<file path="config.mk">
export PLATFORM = ihp-sg13g2
export DESIGN_NAME = imem_loader_flat
export DESIGN_NICKNAME = d
export VERILOG_FILES = /design/src/rtl/imem_pkg.sv /design/src/rtl/imem_loader_if.sv /design/src/rtl/imem_loader.sv /design/src/flat_wrapper.sv
export SDC_FILE = /design/constraint.sdc
export NUM_CORES = 1
export LEC_CHECK = 0
export BUFFER_PORTS_ARGS = -buffer_cell sg13g2_buf_2
export CORE_UTILIZATION = 36
export CTS_CLUSTER_DIAMETER = 50
export DETAILED_ROUTE_END_ITERATION = 10
export GPL_TIMING_DRIVEN = 0
export HOLD_SLACK_MARGIN = 0.12
export PLACE_DENSITY = 0.7
export SLEW_MARGIN = 25
export SYNTH_ARGS = -nofsm -noshare
export SYNTH_HDL_FRONTEND = slang
export SYNTH_SLANG_ARGS = --single-unit
</file>
<file path="constraint.sdc">
create_clock -name CLK -period 2.7 [get_ports CLK]
set_input_delay 0.135 -clock CLK [delete_from_list [all_inputs] [get_ports CLK]]
set_output_delay 0.135 -clock CLK [all_outputs]
set_load 0.01 [all_outputs]
</file>
<file path="src/rtl/imem_pkg.sv">
// Shared definitions for the instruction-memory loader: word geometry and FSM states.
package imem_pkg;

    localparam int INSN_W     = 32;
    localparam int WORD_BYTES = 4;

    typedef enum logic [1:0] {
        IDLE  = 2'd0,
        LOAD  = 2'd1,
        DONE  = 2'd2,
        ERROR = 2'd3
    } imem_loader_state_t;

endpackage

</file>
<file path="src/rtl/imem_loader_if.sv">
// Word stream into the loader plus the instruction-memory write port it drives.
interface imem_loader_if;
    import imem_pkg::*;

    // Stream: a word transfers on a rising edge where in_valid && in_ready are both high.
    // in_data/in_last must stay stable while in_valid is high and in_ready is low.
    logic              in_valid;
    logic [INSN_W-1:0] in_data;
    logic              in_last;
    logic              in_ready;

    logic              WE;
    logic [INSN_W-1:0] W_Ins;
    logic [31:0]       newPC;

    modport slave (
        input  in_valid, in_data, in_last,
        output in_ready, WE, W_Ins, newPC
    );

    modport master (
        output in_valid, in_data, in_last,
        input  in_ready, WE, W_Ins, newPC
    );

endinterface

</file>
<file path="src/rtl/imem_loader.sv">
// Streams a program image into instruction memory after reset, holding fetch while it loads.
// Optional running checksum of written words: define IMEM_LOADER_CHECKSUM_EN.
module imem_loader
    import imem_pkg::*;
#(
    parameter int unsigned DEPTH_WORDS = 256,
    parameter logic [31:0] BASE_ADDR   = 32'h0
) (
    input  logic          CLK,
    input  logic          RST,
    input  logic          start,
    imem_loader_if.slave  bus,
    output logic          core_hold,
    output logic          done,
    output logic          err,
    output logic [31:0]   word_count,
    output logic [31:0]   checksum,
    output logic [1:0]    dbg_state
);

    localparam logic [1:0]  S_IDLE  = 2'(IDLE);
    localparam logic [1:0]  S_LOAD  = 2'(LOAD);
    localparam logic [1:0]  S_DONE  = 2'(DONE);
    localparam logic [1:0]  S_ERROR = 2'(ERROR);
    localparam logic [31:0] DEPTH_W = 32'(DEPTH_WORDS);
    localparam logic [31:0] STRIDE  = 32'(WORD_BYTES);

    logic [1:0]  state_q;
    logic [31:0] addr_q;
    logic        full;
    logic        accept;
    logic        overflow;
    logic        restart;

    // Once the memory is full the loader refuses further words; an offered word then means overflow.
    assign full         = (word_count == DEPTH_W);
    assign bus.in_ready = (state_q == S_LOAD) && !full;
    assign accept       = bus.in_valid && bus.in_ready;
    assign overflow     = (state_q == S_LOAD) && bus.in_valid && full;
    assign restart      = start && (state_q != S_LOAD);
    assign dbg_state    = state_q;

    always_ff @(posedge CLK or negedge RST) begin
        if (!RST) begin
            state_q    <= S_IDLE;
            addr_q     <= '0;
            word_count <= '0;
            done       <= 1'b0;
            err        <= 1'b0;
            core_hold  <= 1'b0;
            bus.WE     <= 1'b0;
            bus.W_Ins  <= '0;
            bus.newPC  <= '0;
        end else begin
            bus.WE <= accept;
            if (accept) begin
                bus.W_Ins  <= bus.in_data;
                bus.newPC  <= addr_q;
                addr_q     <= addr_q + STRIDE;
                word_count <= word_count + 32'd1;
            end
            if (restart) begin
                state_q    <= S_LOAD;
                addr_q     <= BASE_ADDR;
                word_count <= '0;
                done       <= 1'b0;
                err        <= 1'b0;
                core_hold  <= 1'b1;
            end else begin
                case (state_q)
                    S_LOAD: begin
                        if (overflow) begin
                            state_q <= S_ERROR;
                            err     <= 1'b1;
                        end else if (accept && bus.in_last) begin
                            state_q <= S_DONE;
                            done    <= 1'b1;
                        end
                    end
                    // Release fetch one cycle into DONE, after the final write has been presented.
                    S_DONE:  core_hold <= 1'b0;
                    default: ;
                endcase
            end
        end
    end

`ifdef IMEM_LOADER_CHECKSUM_EN
    always_ff @(posedge CLK or negedge RST) begin
        if (!RST) begin
            checksum <= '0;
        end else if (restart) begin
            checksum <= '0;
        end else if (accept) begin
            checksum <= checksum + bus.in_data;
        end
    end
`else
    assign checksum = '0;
`endif

endmodule

</file>
<file path="src/flat_wrapper.sv">
// flat-port wrapper written by rule: the top's interface ports become plain ports
module imem_loader_flat import imem_pkg::*;
#(
    parameter int unsigned DEPTH_WORDS = 256,
    parameter logic [31:0] BASE_ADDR   = 32'h0
)
  (CLK, RST, start, core_hold, done, err, word_count, checksum, dbg_state, bus_in_valid, bus_in_data, bus_in_last, bus_in_ready, bus_WE, bus_W_Ins, bus_newPC);
  imem_loader_if bus_i ();
  input  logic CLK;
  input  logic RST;
  input  logic start;
  output logic core_hold;
  output logic done;
  output logic err;
  output logic [31:0] word_count;
  output logic [31:0] checksum;
  output logic [1:0] dbg_state;
  input wire logic [$bits(bus_i.in_valid)-1:0] bus_in_valid;
  input wire logic [$bits(bus_i.in_data)-1:0] bus_in_data;
  input wire logic [$bits(bus_i.in_last)-1:0] bus_in_last;
  output wire logic [$bits(bus_i.in_ready)-1:0] bus_in_ready;
  output wire logic [$bits(bus_i.WE)-1:0] bus_WE;
  output wire logic [$bits(bus_i.W_Ins)-1:0] bus_W_Ins;
  output wire logic [$bits(bus_i.newPC)-1:0] bus_newPC;
  assign bus_i.in_valid = bus_in_valid;
  assign bus_i.in_data = bus_in_data;
  assign bus_i.in_last = bus_in_last;
  assign bus_in_ready = bus_i.in_ready;
  assign bus_WE = bus_i.WE;
  assign bus_W_Ins = bus_i.W_Ins;
  assign bus_newPC = bus_i.newPC;
  imem_loader #(.DEPTH_WORDS(DEPTH_WORDS), .BASE_ADDR(BASE_ADDR)) u_core (.CLK(CLK), .RST(RST), .start(start), .bus(bus_i), .core_hold(core_hold), .done(done), .err(err), .word_count(word_count), .checksum(checksum), .dbg_state(dbg_state));
endmodule
</file>
==> results of run 1 <==
final timing paths:
kind,from,endpoint,slack [ns],cells after the start
max in group asynchronous,RST,u_core.addr_q[15]$_DFFE_PN0P_,1.55,6
min reg2reg,u_core.done$_DFFE_PN0P_,u_core.done$_DFFE_PN0P_,0.29,2
max reg2reg,u_core.word_count[26]$_DFFE_PN0P_,u_core.bus.W_Ins[26]$_DFFE_PN0P_,0.38,11
max,u_core.word_count[26]$_DFFE_PN0P_,u_core.bus.W_Ins[26]$_DFFE_PN0P_,0.38,11
min in group asynchronous,RST,u_core.word_count[7]$_DFFE_PN0P_,0.30,3
min,bus_in_valid,u_core.word_count[17]$_DFFE_PN0P_,0.24,6
sequential cells by signal, indices dropped and copies added, names as in the netlist:
register / count
u_core.addr_q: 30
u_core.bus.WE: 1
u_core.bus.W_Ins: 32
u_core.bus.newPC: 30
u_core.core_hold: 1
u_core.dbg_state: 2
u_core.done: 1
u_core.err: 1
u_core.word_count: 32
worst min-delay path, stage by stage:
cell	delay, ns
buf_2	0.07
nand3b_1	0.08
nor4_2	0.10
nand3_1	0.07
xor2_1	0.08
nor2_1	0.03
power groups by stage:
stage	Clock [mW]	Combinational (mW)	Sequential [mW]
2_1_floorplan	0	0.672	3.24
3_3_place_gp	0	1.21	3.19
3_5_place_dp	0	1.28	3.19
4_1_cts	2.49	1.33	3.17
5_1_grt	2.60	1.43	3.21
6_report	2.47	1.31	3.18
routing by layer:
metal | share of wire (%) | routed length (um) | track usage (%) | vias to the layer above
Metal1 | - | - | - | 2724
Metal2 | 50 | 14000 | 19.2 | 2423
Metal3 | 47 | 13100 | 13.5 | 124
Metal4 | 2.4 | 656 | 0.125 | 3
Metal5 | 0.043 | 12 | 0 | -
cell type report:
class                   instances  area (um2)  area share, %
flip-flops and latches        130        6370           41.0
multi-input cells             365        4370           28.1
repair buffers                220        2150           13.9
clock buffers                  49        1500           9.68
plain buffers                  73         699           4.49
tie cells                      34         247           1.59
inverters                      34         185           1.19
clock inverters                 2        10.9         0.0700
Yosys cell counts:
master and number:
a21oi_1 9, and2_1 30, nor3_1 14, buf_4 3, nor4_1 17, or2_1 2, a21o_1 2, mux2_1 105
xnor2_1 6, buf_1 53, o21ai_1 12, or3_1 3, buf_2 9, nor4_2 1, a221oi_1 1, nand2_1 14
buf_8 8, inv_1 34, and4_1 6, nand3_1 29, or4_1 1, xor2_1 4, nand2b_1 2, nor2b_1 2
nor3_2 2, nand3b_1 3, a22oi_1 2, nand4_1 24, dfrbpq_1 130, tielo 1, nor2_1 67, and3_1 7
stage by stage:
step,utilization (%),setup slack [ns]
final,48.9,0.385
after floorplan,-,1.39
after CTS,48.9,0.346
after global routing,48.9,0.182
after detailed placement,42.4,0.372
after global placement,41.2,0.686
cells by family (layout without fill, tap and decap cells):
kind of cell	Yosys count	after routing	synth area share (%)
AND/OR/NAND/NOR	224	224	17.8
flip-flops	130	130	54.7
buffers and inverters	107	378	7.60
multiplexers	105	105	16.4
AO/OA/AOI/OAI	26	26	2.17
XOR/XNOR	10	10	1.25
other	1	34	0.0624
what timing repair did:
action / 4_1_cts / 5_1_grt
hold endpoints to repair: 36 / 0
endpoints found under the setup margin: 0 / 0
setup buffers: 0 / 0
hold buffers: 34 / 0
==> out/summary.txt, run 1 <==
Top delay family on crit path: buffers and inverters
overflow left after global routing: 0
mapped cell area: 0.0116 mm2
Worst Path Arrival: 2.56 ns
Max Clock Freq: 432 MHz
Vias/cell: 5.81
clock share of power: 35.5%
DRC errors left: 0
initial antenna violation count: 0
CTS H-Tree Depth: 5
distinct cell type count after synthesis: 32
Int Power: 5.47 mW
final setup fails: 0
max-slew violations: 0
Routed Antenna Nets: 0
Die Wd: 215 um
io pins: 172
Synth area leader: dfrbpq_1
CP cell instances: nor4_1 > nand4_1 > nor3_1 > buf_2 > buf_1 > nor2_1 > buf_8 > buf_1 > buf_8 > buf_1 > mux2_1
Crit-path slowest cell: nor4_1
GP Congestion: 0.541
max-fanout violation count: 1
wire per inst: 30.5 um
# rows: 47
post-layout min period: 2.32 ns
Net Switching: 1.50 mW
CP required: 2.94 ns
#FFs+latches synth: 130
most common cell after layout, fill and taps aside: buf_2
sequential share of the synthesized area: 54.7%
fin crit share: 85.8%
CTS max path bufs: 3
Total Power: 6.97 mW
Sum Neg Setup Slack: 0 ns
RSZ-0062 raised after global routing: no
via count: 5274
CP bufs+invs: 6
max cap viols: 0
global-route wire length before repair: 41600 um
Post-Syn Instances: 603
Layout fillers: 1777
share of total power in combinational logic: 18.9%
Syn. warnings: 1
share of cells above drive strength 1: 23.0%
Seq pwr share: 45.6%
Setup crit end kind: flop
Slew @ Worst Pin: 0.345 ns
CP Launch Type: flop
min-delay worst type: input pin to flop
CTS tree: built
CTS Buf Count: 49
synth top area cells: dfrbpq_1 55%, mux2_1 16%, nor2_1 4.2%, buf_1 3.3%, and2_1 2.3%
die area: 0.0461 mm2
Min Hold Slack: 0.238 ns
CP dominant cell by count: buf_1
Initial Util: 36.6%
fin area: 0.0155 mm2
clock sink count: 130
number of global-route vias before repair: 5562
power per cell area: 448 mW/mm2
Max IR drop VDD: 3.89 mV
core area: 0.0318 mm2
DIE HEIGHT: 215 um
clk slew on worst S/H paths: 0.03 ns
total wire length: 27700 um
DRT Pass-1 Iters: 5
Final Skew: 0.00695 ns
Worst-Skew Late Latency: 0.37 ns
non-filler instance count after layout: 907
largest net degree at the start of global routing: 17
P&R area growth vs syn: 33.6%
average size of a mapped cell: 19.3 um2
worst relative slew slack: 86.2%
top-area cell type share of the netlist area: 54.7%
Global Route Usage Sum: 8.07%
critical-path maximum fanout: 8
Leak: 1140 nW
Post-DP Area: 0.0135 mm2
DRT iter0 DRCs: 243
clock tree root driver cell: buf_8
hpwl dp: 20400 um
PostCTS Resize Cnt: 0
final hold vios: 0
ant diodes: 0
commonest cells after routing, fill and taps aside: 146 x buf_2, 130 x dfrbpq_1, 105 x mux2_1
Final #Nets: 944
slowest stage delay, CP: 0.26 ns
TAP cells: 0
IO buf count: 137
switch share: 21.5%
WS Path Type: flop to flop
status: complete, but fails checks
Post-Place Cells: 822
violated checks: max-fanout violations
No activity file was read; power rests on OpenSTA's default activity.
==> run 2, diff against run 1 <==
--- a/config.mk
+++ b/config.mk
@@ -11,2 +11,3 @@
 export DETAILED_ROUTE_END_ITERATION = 10
+export GPL_ROUTABILITY_DRIVEN = 0
 export GPL_TIMING_DRIVEN = 0
==> constraint.sdc (replaced) <==
create_clock -name CLK -period 2.7 [get_ports CLK]
set_input_delay 0.405 -clock CLK [delete_from_list [all_inputs] [get_ports CLK]]
set_output_delay 0.405 -clock CLK [all_outputs]
set_load 0.01 [all_outputs]
==> run 2 against run 1 <==
The flow still finishes with violations (max-fanout violations). Final cell count decreased by 3.6%. First-iteration DRC count increased by 2.9%. Combinational power down 3%. Register-to-register slack gained 0.06 ns. Critical path type is now flop to output port. Sequential power is essentially flat. Clock power about the same. Sequential cell count unchanged. Routed wire length shrank 4.1%. Highest routed layer is now Metal4. Largest cell class unchanged. Clock skew shrank 0.0011 ns.
==> out/summary.txt, run 2 (same netlist as run 1, synthesis figures left out) <==
clock tree root driver cell: buf_8
max-slew violations: 0
Metal3 WL: 12900 um
hpwl dp: 20400 um
min-delay worst type: input pin to flop
Final #Nets: 911
fin crit share: 91.0%
Vias/cell: 5.82
CP dominant cell by count: buf_2
wire per inst: 30.4 um
Global Route Usage Sum: 7.72%
share of cells above drive strength 1: 23.9%
# rows: 47
worst relative slew slack: 86.1%
Max IR drop VDD: 3.88 mV
Routed Antenna Nets: 0
P&R area growth vs syn: 28.9%
Initial Util: 36.6%
Slew @ Worst Pin: 0.350 ns
CTS tree: built
Setup crit end kind: output port
Largest regs: u_core.bus.W_Ins (32), u_core.word_count (32)
CTS Buf Count: 49
overflow left after global routing: 0
final setup fails: 0
final hold vios: 0
Sum Neg Setup Slack: 0 ns
max-fanout violation count: 1
Max Clock Freq: 407 MHz
clk slew on worst S/H paths: 0.03 ns
initial antenna violation count: 0
total wire length: 26600 um
DRT iter0 DRCs: 250
Storage cell area: 0.00637 mm2
die area: 0.0461 mm2
largest net degree at the start of global routing: 17
r2r setup slk: 0.44 ns
Worst Path Arrival: 2.05 ns
critical-path maximum fanout: 8
max cap viols: 0
ant diodes: 0
global-route wire length before repair: 39900 um
CP required: 2.30 ns
Metal4 routed WL: 741 um
Worst-Skew Late Latency: 0.37 ns
RSZ-0062 raised after global routing: no
TAP cells: 0
Min Hold Slack: 0.227 ns
status: complete, but fails checks
slowest stage delay, CP: 0.26 ns
DRC errors left: 0
number of global-route vias before repair: 5417
Leak: 1160 nW
clock sink count: 130
CP cell instances: nor4_1 > nand4_1 > nor3_1 > buf_2 > buf_1 > buf_2 > buf_1 > nor2_1 > buf_2
core area: 0.0318 mm2
Final Skew: 0.00583 ns
violated checks: max-fanout violations
power per cell area: 461 mW/mm2
CTS max path bufs: 3
WS Path Type: flop to output port
Die Wd: 215 um
PostCTS Resize Cnt: 0
Metal2 wire length: 13000 um
io pins: 172
Layout fillers: 1820
Crit-path slowest cell: nor4_1
DRT Pass-1 Iters: 4
commonest cells after routing, fill and taps aside: 146 x buf_2, 130 x dfrbpq_1, 105 x mux2_1
most common cell after layout, fill and taps aside: buf_2
CP Launch Type: flop
IO buf count: 137
DIE HEIGHT: 215 um
multi-input logic area: 0.00437 mm2
post-layout min period: 2.46 ns
CTS H-Tree Depth: 5
via count: 5089
run 2: path summary, 6_finish.rpt:
kind,from,endpoint,cells past startpoint
worst max-delay path,u_core.word_count[26]$_DFFE_PN0P_,bus_in_ready,9
worst min-delay path,bus_in_data[12],u_core.bus.W_Ins[12]$_DFFE_PN0P_,2
worst max register to register,u_core.word_count[26]$_DFFE_PN0P_,u_core.bus.W_Ins[3]$_DFFE_PN0P_,11
worst min register to register,u_core.done$_DFFE_PN0P_,u_core.done$_DFFE_PN0P_,2
max in group asynchronous,RST,u_core.addr_q[15]$_DFFE_PN0P_,6
min in group asynchronous,RST,u_core.word_count[7]$_DFFE_PN0P_,3
run 2: repair_timing:
action	4_1_cts	5_1_grt
setup buffers	0	1
endpoints found under the setup margin	0	1
hold buffers	0	0
run 2: power breakdown:
group	total (mW)	internal, mW	switching [mW]
clock	2.47	1.75	0.714
sequential	3.17	3.06	0.116
combinational	1.27	0.632	0.640
total	6.92	5.45	1.47
run 2: layout make-up:
type,instances,area share [%]
clock inverter,2,0.0726
timing repair buffer,187,10.7
multi-input combinational,365,29.2
tie,34,1.65
clock buffer,49,10.0
sequential,130,42.5
inverter,34,1.23
buffer,73,4.66
run 2: metrics by stage:
step	area (um2)	power [mW]	setup WS [ns]	util, %	cells
finish	15000	6.92	0.244	47.1	874
global route	15000	7.19	0.0383	47.1	874
floorplan	11900	3.91	1.30	-	636
CTS	15000	6.96	0.145	47.1	873
detailed placement	13500	4.47	0.372	42.4	822
global placement	13100	4.39	0.416	41.2	773
run 2: per-layer routing:
layer	part of all wire [%]	up-vias	GRT usage (%)
Metal2	49	2318	18.0
Metal1	-	2659	-
Metal3	48	112	13.2
Metal5	0	-	0
Metal4	2.8	0	0.0288
run 2: worst max-delay path: cells and delay by family (launching register included):
family,cells,cell delay (ns)
DFF,1,0.23
and+or+nand+nor,4,0.73
buffers and inverters,5,0.74
==> run 3, diff against run 2 <==
Settings changed: PLACE_DENSITY 0.7 to 0.72.
Clock period 2.7 ns to 2.16 ns, I/O delays scaled along.
==> run 3 against run 2 <==
Worst hold slack got worse by 0.080 ns. Clock skew is 0.00093 ns higher. Worst setup slack lost 0.16 ns. Critical path depth stayed put. Largest cell class unchanged. Design area grew 1.0%. Largest power group unchanged. The flow still finishes with violations (max-fanout violations). Sequential cell count did not move. Non-clock buffer count increased by 8. Sequential share of layout area fell by 0.38 points. Die area stayed put.
==> out/summary.txt, run 3 (same netlist as run 1, synthesis figures left out) <==
status: complete, but fails checks
violated checks: max-fanout violations
DIE HEIGHT: 215 um
ant diodes: 0
DRT iter0 DRCs: 273
WS Path Type: flop to output port
max cap viols: 0
largest net degree at the start of global routing: 17
WP depth: 9
Worst-Skew Late Latency: 0.37 ns
clock tree root driver cell: buf_8
Final Skew: 0.00676 ns
# rows: 47
core area: 0.0318 mm2
share of cells above drive strength 1: 25.6%
IO buf count: 137
Slew @ Worst Pin: 0.371 ns
non-filler instance count after layout: 882
clock sink count: 130
global-route wire length before repair: 39700 um
TAP cells: 0
Setup crit end kind: output port
Top delay family on crit path: simple AND/OR/NAND/NOR gates
commonest cells after routing, fill and taps aside: 148 x buf_2, 125 x dfrbpq_1, 105 x buf_1, 105 x mux2_1, 67 x nor2_1
slowest stage delay, CP: 0.25 ns
Total Power: 8.63 mW
initial antenna violation count: 0
Util after Layout: 47.6%
Die Wd: 215 um
Routed Antenna Nets: 0
die area: 0.0461 mm2
Worst Path Arrival: 1.76 ns
Largest regs: u_core.bus.W_Ins (32), u_core.word_count (32)
final setup fails: 0
Post-DP Area: 0.0135 mm2
CP bufs+invs: 5
RSZ-0062 raised after global routing: no
most common cell after layout, fill and taps aside: buf_2
Min Hold Slack: 0.147 ns
Post-Place Cells: 823
CP dominant cell by count: buf_2
R2R cell count: 11
CTS max path bufs: 3
Final #Nets: 919
Max Clock Freq: 481 MHz
DRC errors left: 0
worst relative slew slack: 85.2%
number of global-route vias before repair: 5446
fin area: 0.0152 mm2
r2r setup slk: 0.12 ns
overflow left after global routing: 0
Global Route Usage Sum: 7.68%
CP Launch Type: flop
Setup crit end: bus_in_ready
total wire length: 26400 um
via count: 5088
Leak: 1150 nW
hpwl dp: 20400 um
io pins: 172
critical-path maximum fanout: 8
Max IR drop VDD: 6.01 mV
fin crit share: 96.3%
max-fanout violation count: 1
CTS H-Tree Depth: 5
Setup crit start: u_core.word_count[2]$_DFFE_PN0P_
Vias/cell: 5.77
CP required: 1.84 ns
r2r endpoint: u_core.bus.newPC[3]$_DFFE_PN0P_
CP cell instances: nor4_1 > nand4_1 > nor3_2 > buf_2 > buf_4 > buf_2 > buf_4 > nor2_1 > buf_2
Layout fillers: 1814
post-layout min period: 2.08 ns
power per cell area: 570 mW/mm2
CTS tree: built
P&R area growth vs syn: 30.2%
DRT Pass-1 Iters: 4
CTS Buf Count: 49
max-slew violations: 0
wire per inst: 29.9 um
final hold vios: 0
worst flop-to-flop path startpoint: u_core.word_count[2]$_DFFE_PN0P_
min-delay worst type: input pin to flop
Crit-path slowest cell: nand4_1
clk slew on worst S/H paths: 0.03 ns
Initial Util: 36.6%
[run 3: cell count changes in the layout (fill, tap and decap cells not counted)]
| cell | before | now |
|---|---|---|
| a21oi_1 | 9 | 8 |
| dfrbpq_1 | 130 | 125 |
| dfrbpq_2 | 0 | 5 |
| a21oi_2 | 0 | 1 |
| buf_4 | 3 | 7 |
| buf_1 | 103 | 105 |
| nor4_2 | 1 | 5 |
| nor4_1 | 17 | 13 |
| buf_2 | 146 | 148 |
| nor3_1 | 14 | 13 |
| nor3_2 | 2 | 3 |
[run 3: area by class of cell]
cell class / instances / area [um2] / share of cell area, %
plain buffers: 73 / 699 / 4.61
multi-input cells: 365 / 4430 / 29.2
inverters: 34 / 185 / 1.22
clock inverters: 2 / 10.9 / 0.0719
clock buffers: 49 / 1500 / 9.93
flip-flops and latches: 130 / 6380 / 42.1
tie cells: 34 / 247 / 1.63
repair buffers: 195 / 1700 / 11.2
[run 3: worst min path at each step]
stage                                               start  cells after the start                          endpoint
after floorplan                   u_core.done$_DFFE_PN0P_                      2           u_core.done$_DFFE_PN0P_
after CTS                                 bus_in_data[19]                      2  u_core.bus.W_Ins[19]$_DFFE_PN0P_
after global routing                       bus_in_data[7]                      2   u_core.bus.W_Ins[7]$_DFFE_PN0P_
after detailed placement  u_core.bus.newPC[2]$_DFFE_PN0P_                      2   u_core.bus.newPC[2]$_DFFE_PN0P_
final                                               start                      3      u_core.core_hold$_DFFE_PN0P_
after global placement            u_core.done$_DFFE_PN0P_                      2           u_core.done$_DFFE_PN0P_
[run 3: tightest hold or removal path, delay by kind of cell]
kind / cells / cell delay (ns)
buffers and inverters: 2 / 0.10
AO/OA/AOI/OAI: 1 / 0.05
[run 3: power by group]
part	internal, mW	total [mW]	switching, mW
Sequential	3.82	3.97	0.146
Clock	2.19	3.07	0.874
Combinational	0.790	1.59	0.801
Total	6.81	8.63	1.82
[run 3: per-layer routing]
metal | wire length [um] | GRT usage (%) | vias to the layer above
Metal5 | 0 | 0 | -
Metal4 | 550 | 0.0767 | 0
Metal3 | 12700 | 13.1 | 73
Metal2 | 13100 | 18.0 | 2336
Metal1 | - | - | 2679
[run 3: stage by stage]
stage / setup TNS (ns) / worst slack (ns)
6_report: 0 / 0.0803
5_1_grt: 0 / 0.00385
4_1_cts: 0 / 0.00972
3_5_place_dp: -2.90 / -0.109
3_3_place_gp: -0.129 / -0.0121
2_1_floorplan: 0 / 0.838
[run 3: repair_timing]
item | in CTS | in global routing
hold buffers | 0 | 0
resized for setup | 6 | 14
setup buffers | 6 | 2
endpoints found under the setup margin | 32 | 48
pin swaps | 1 | 3
endpoints found under the hold margin | 0 | 0
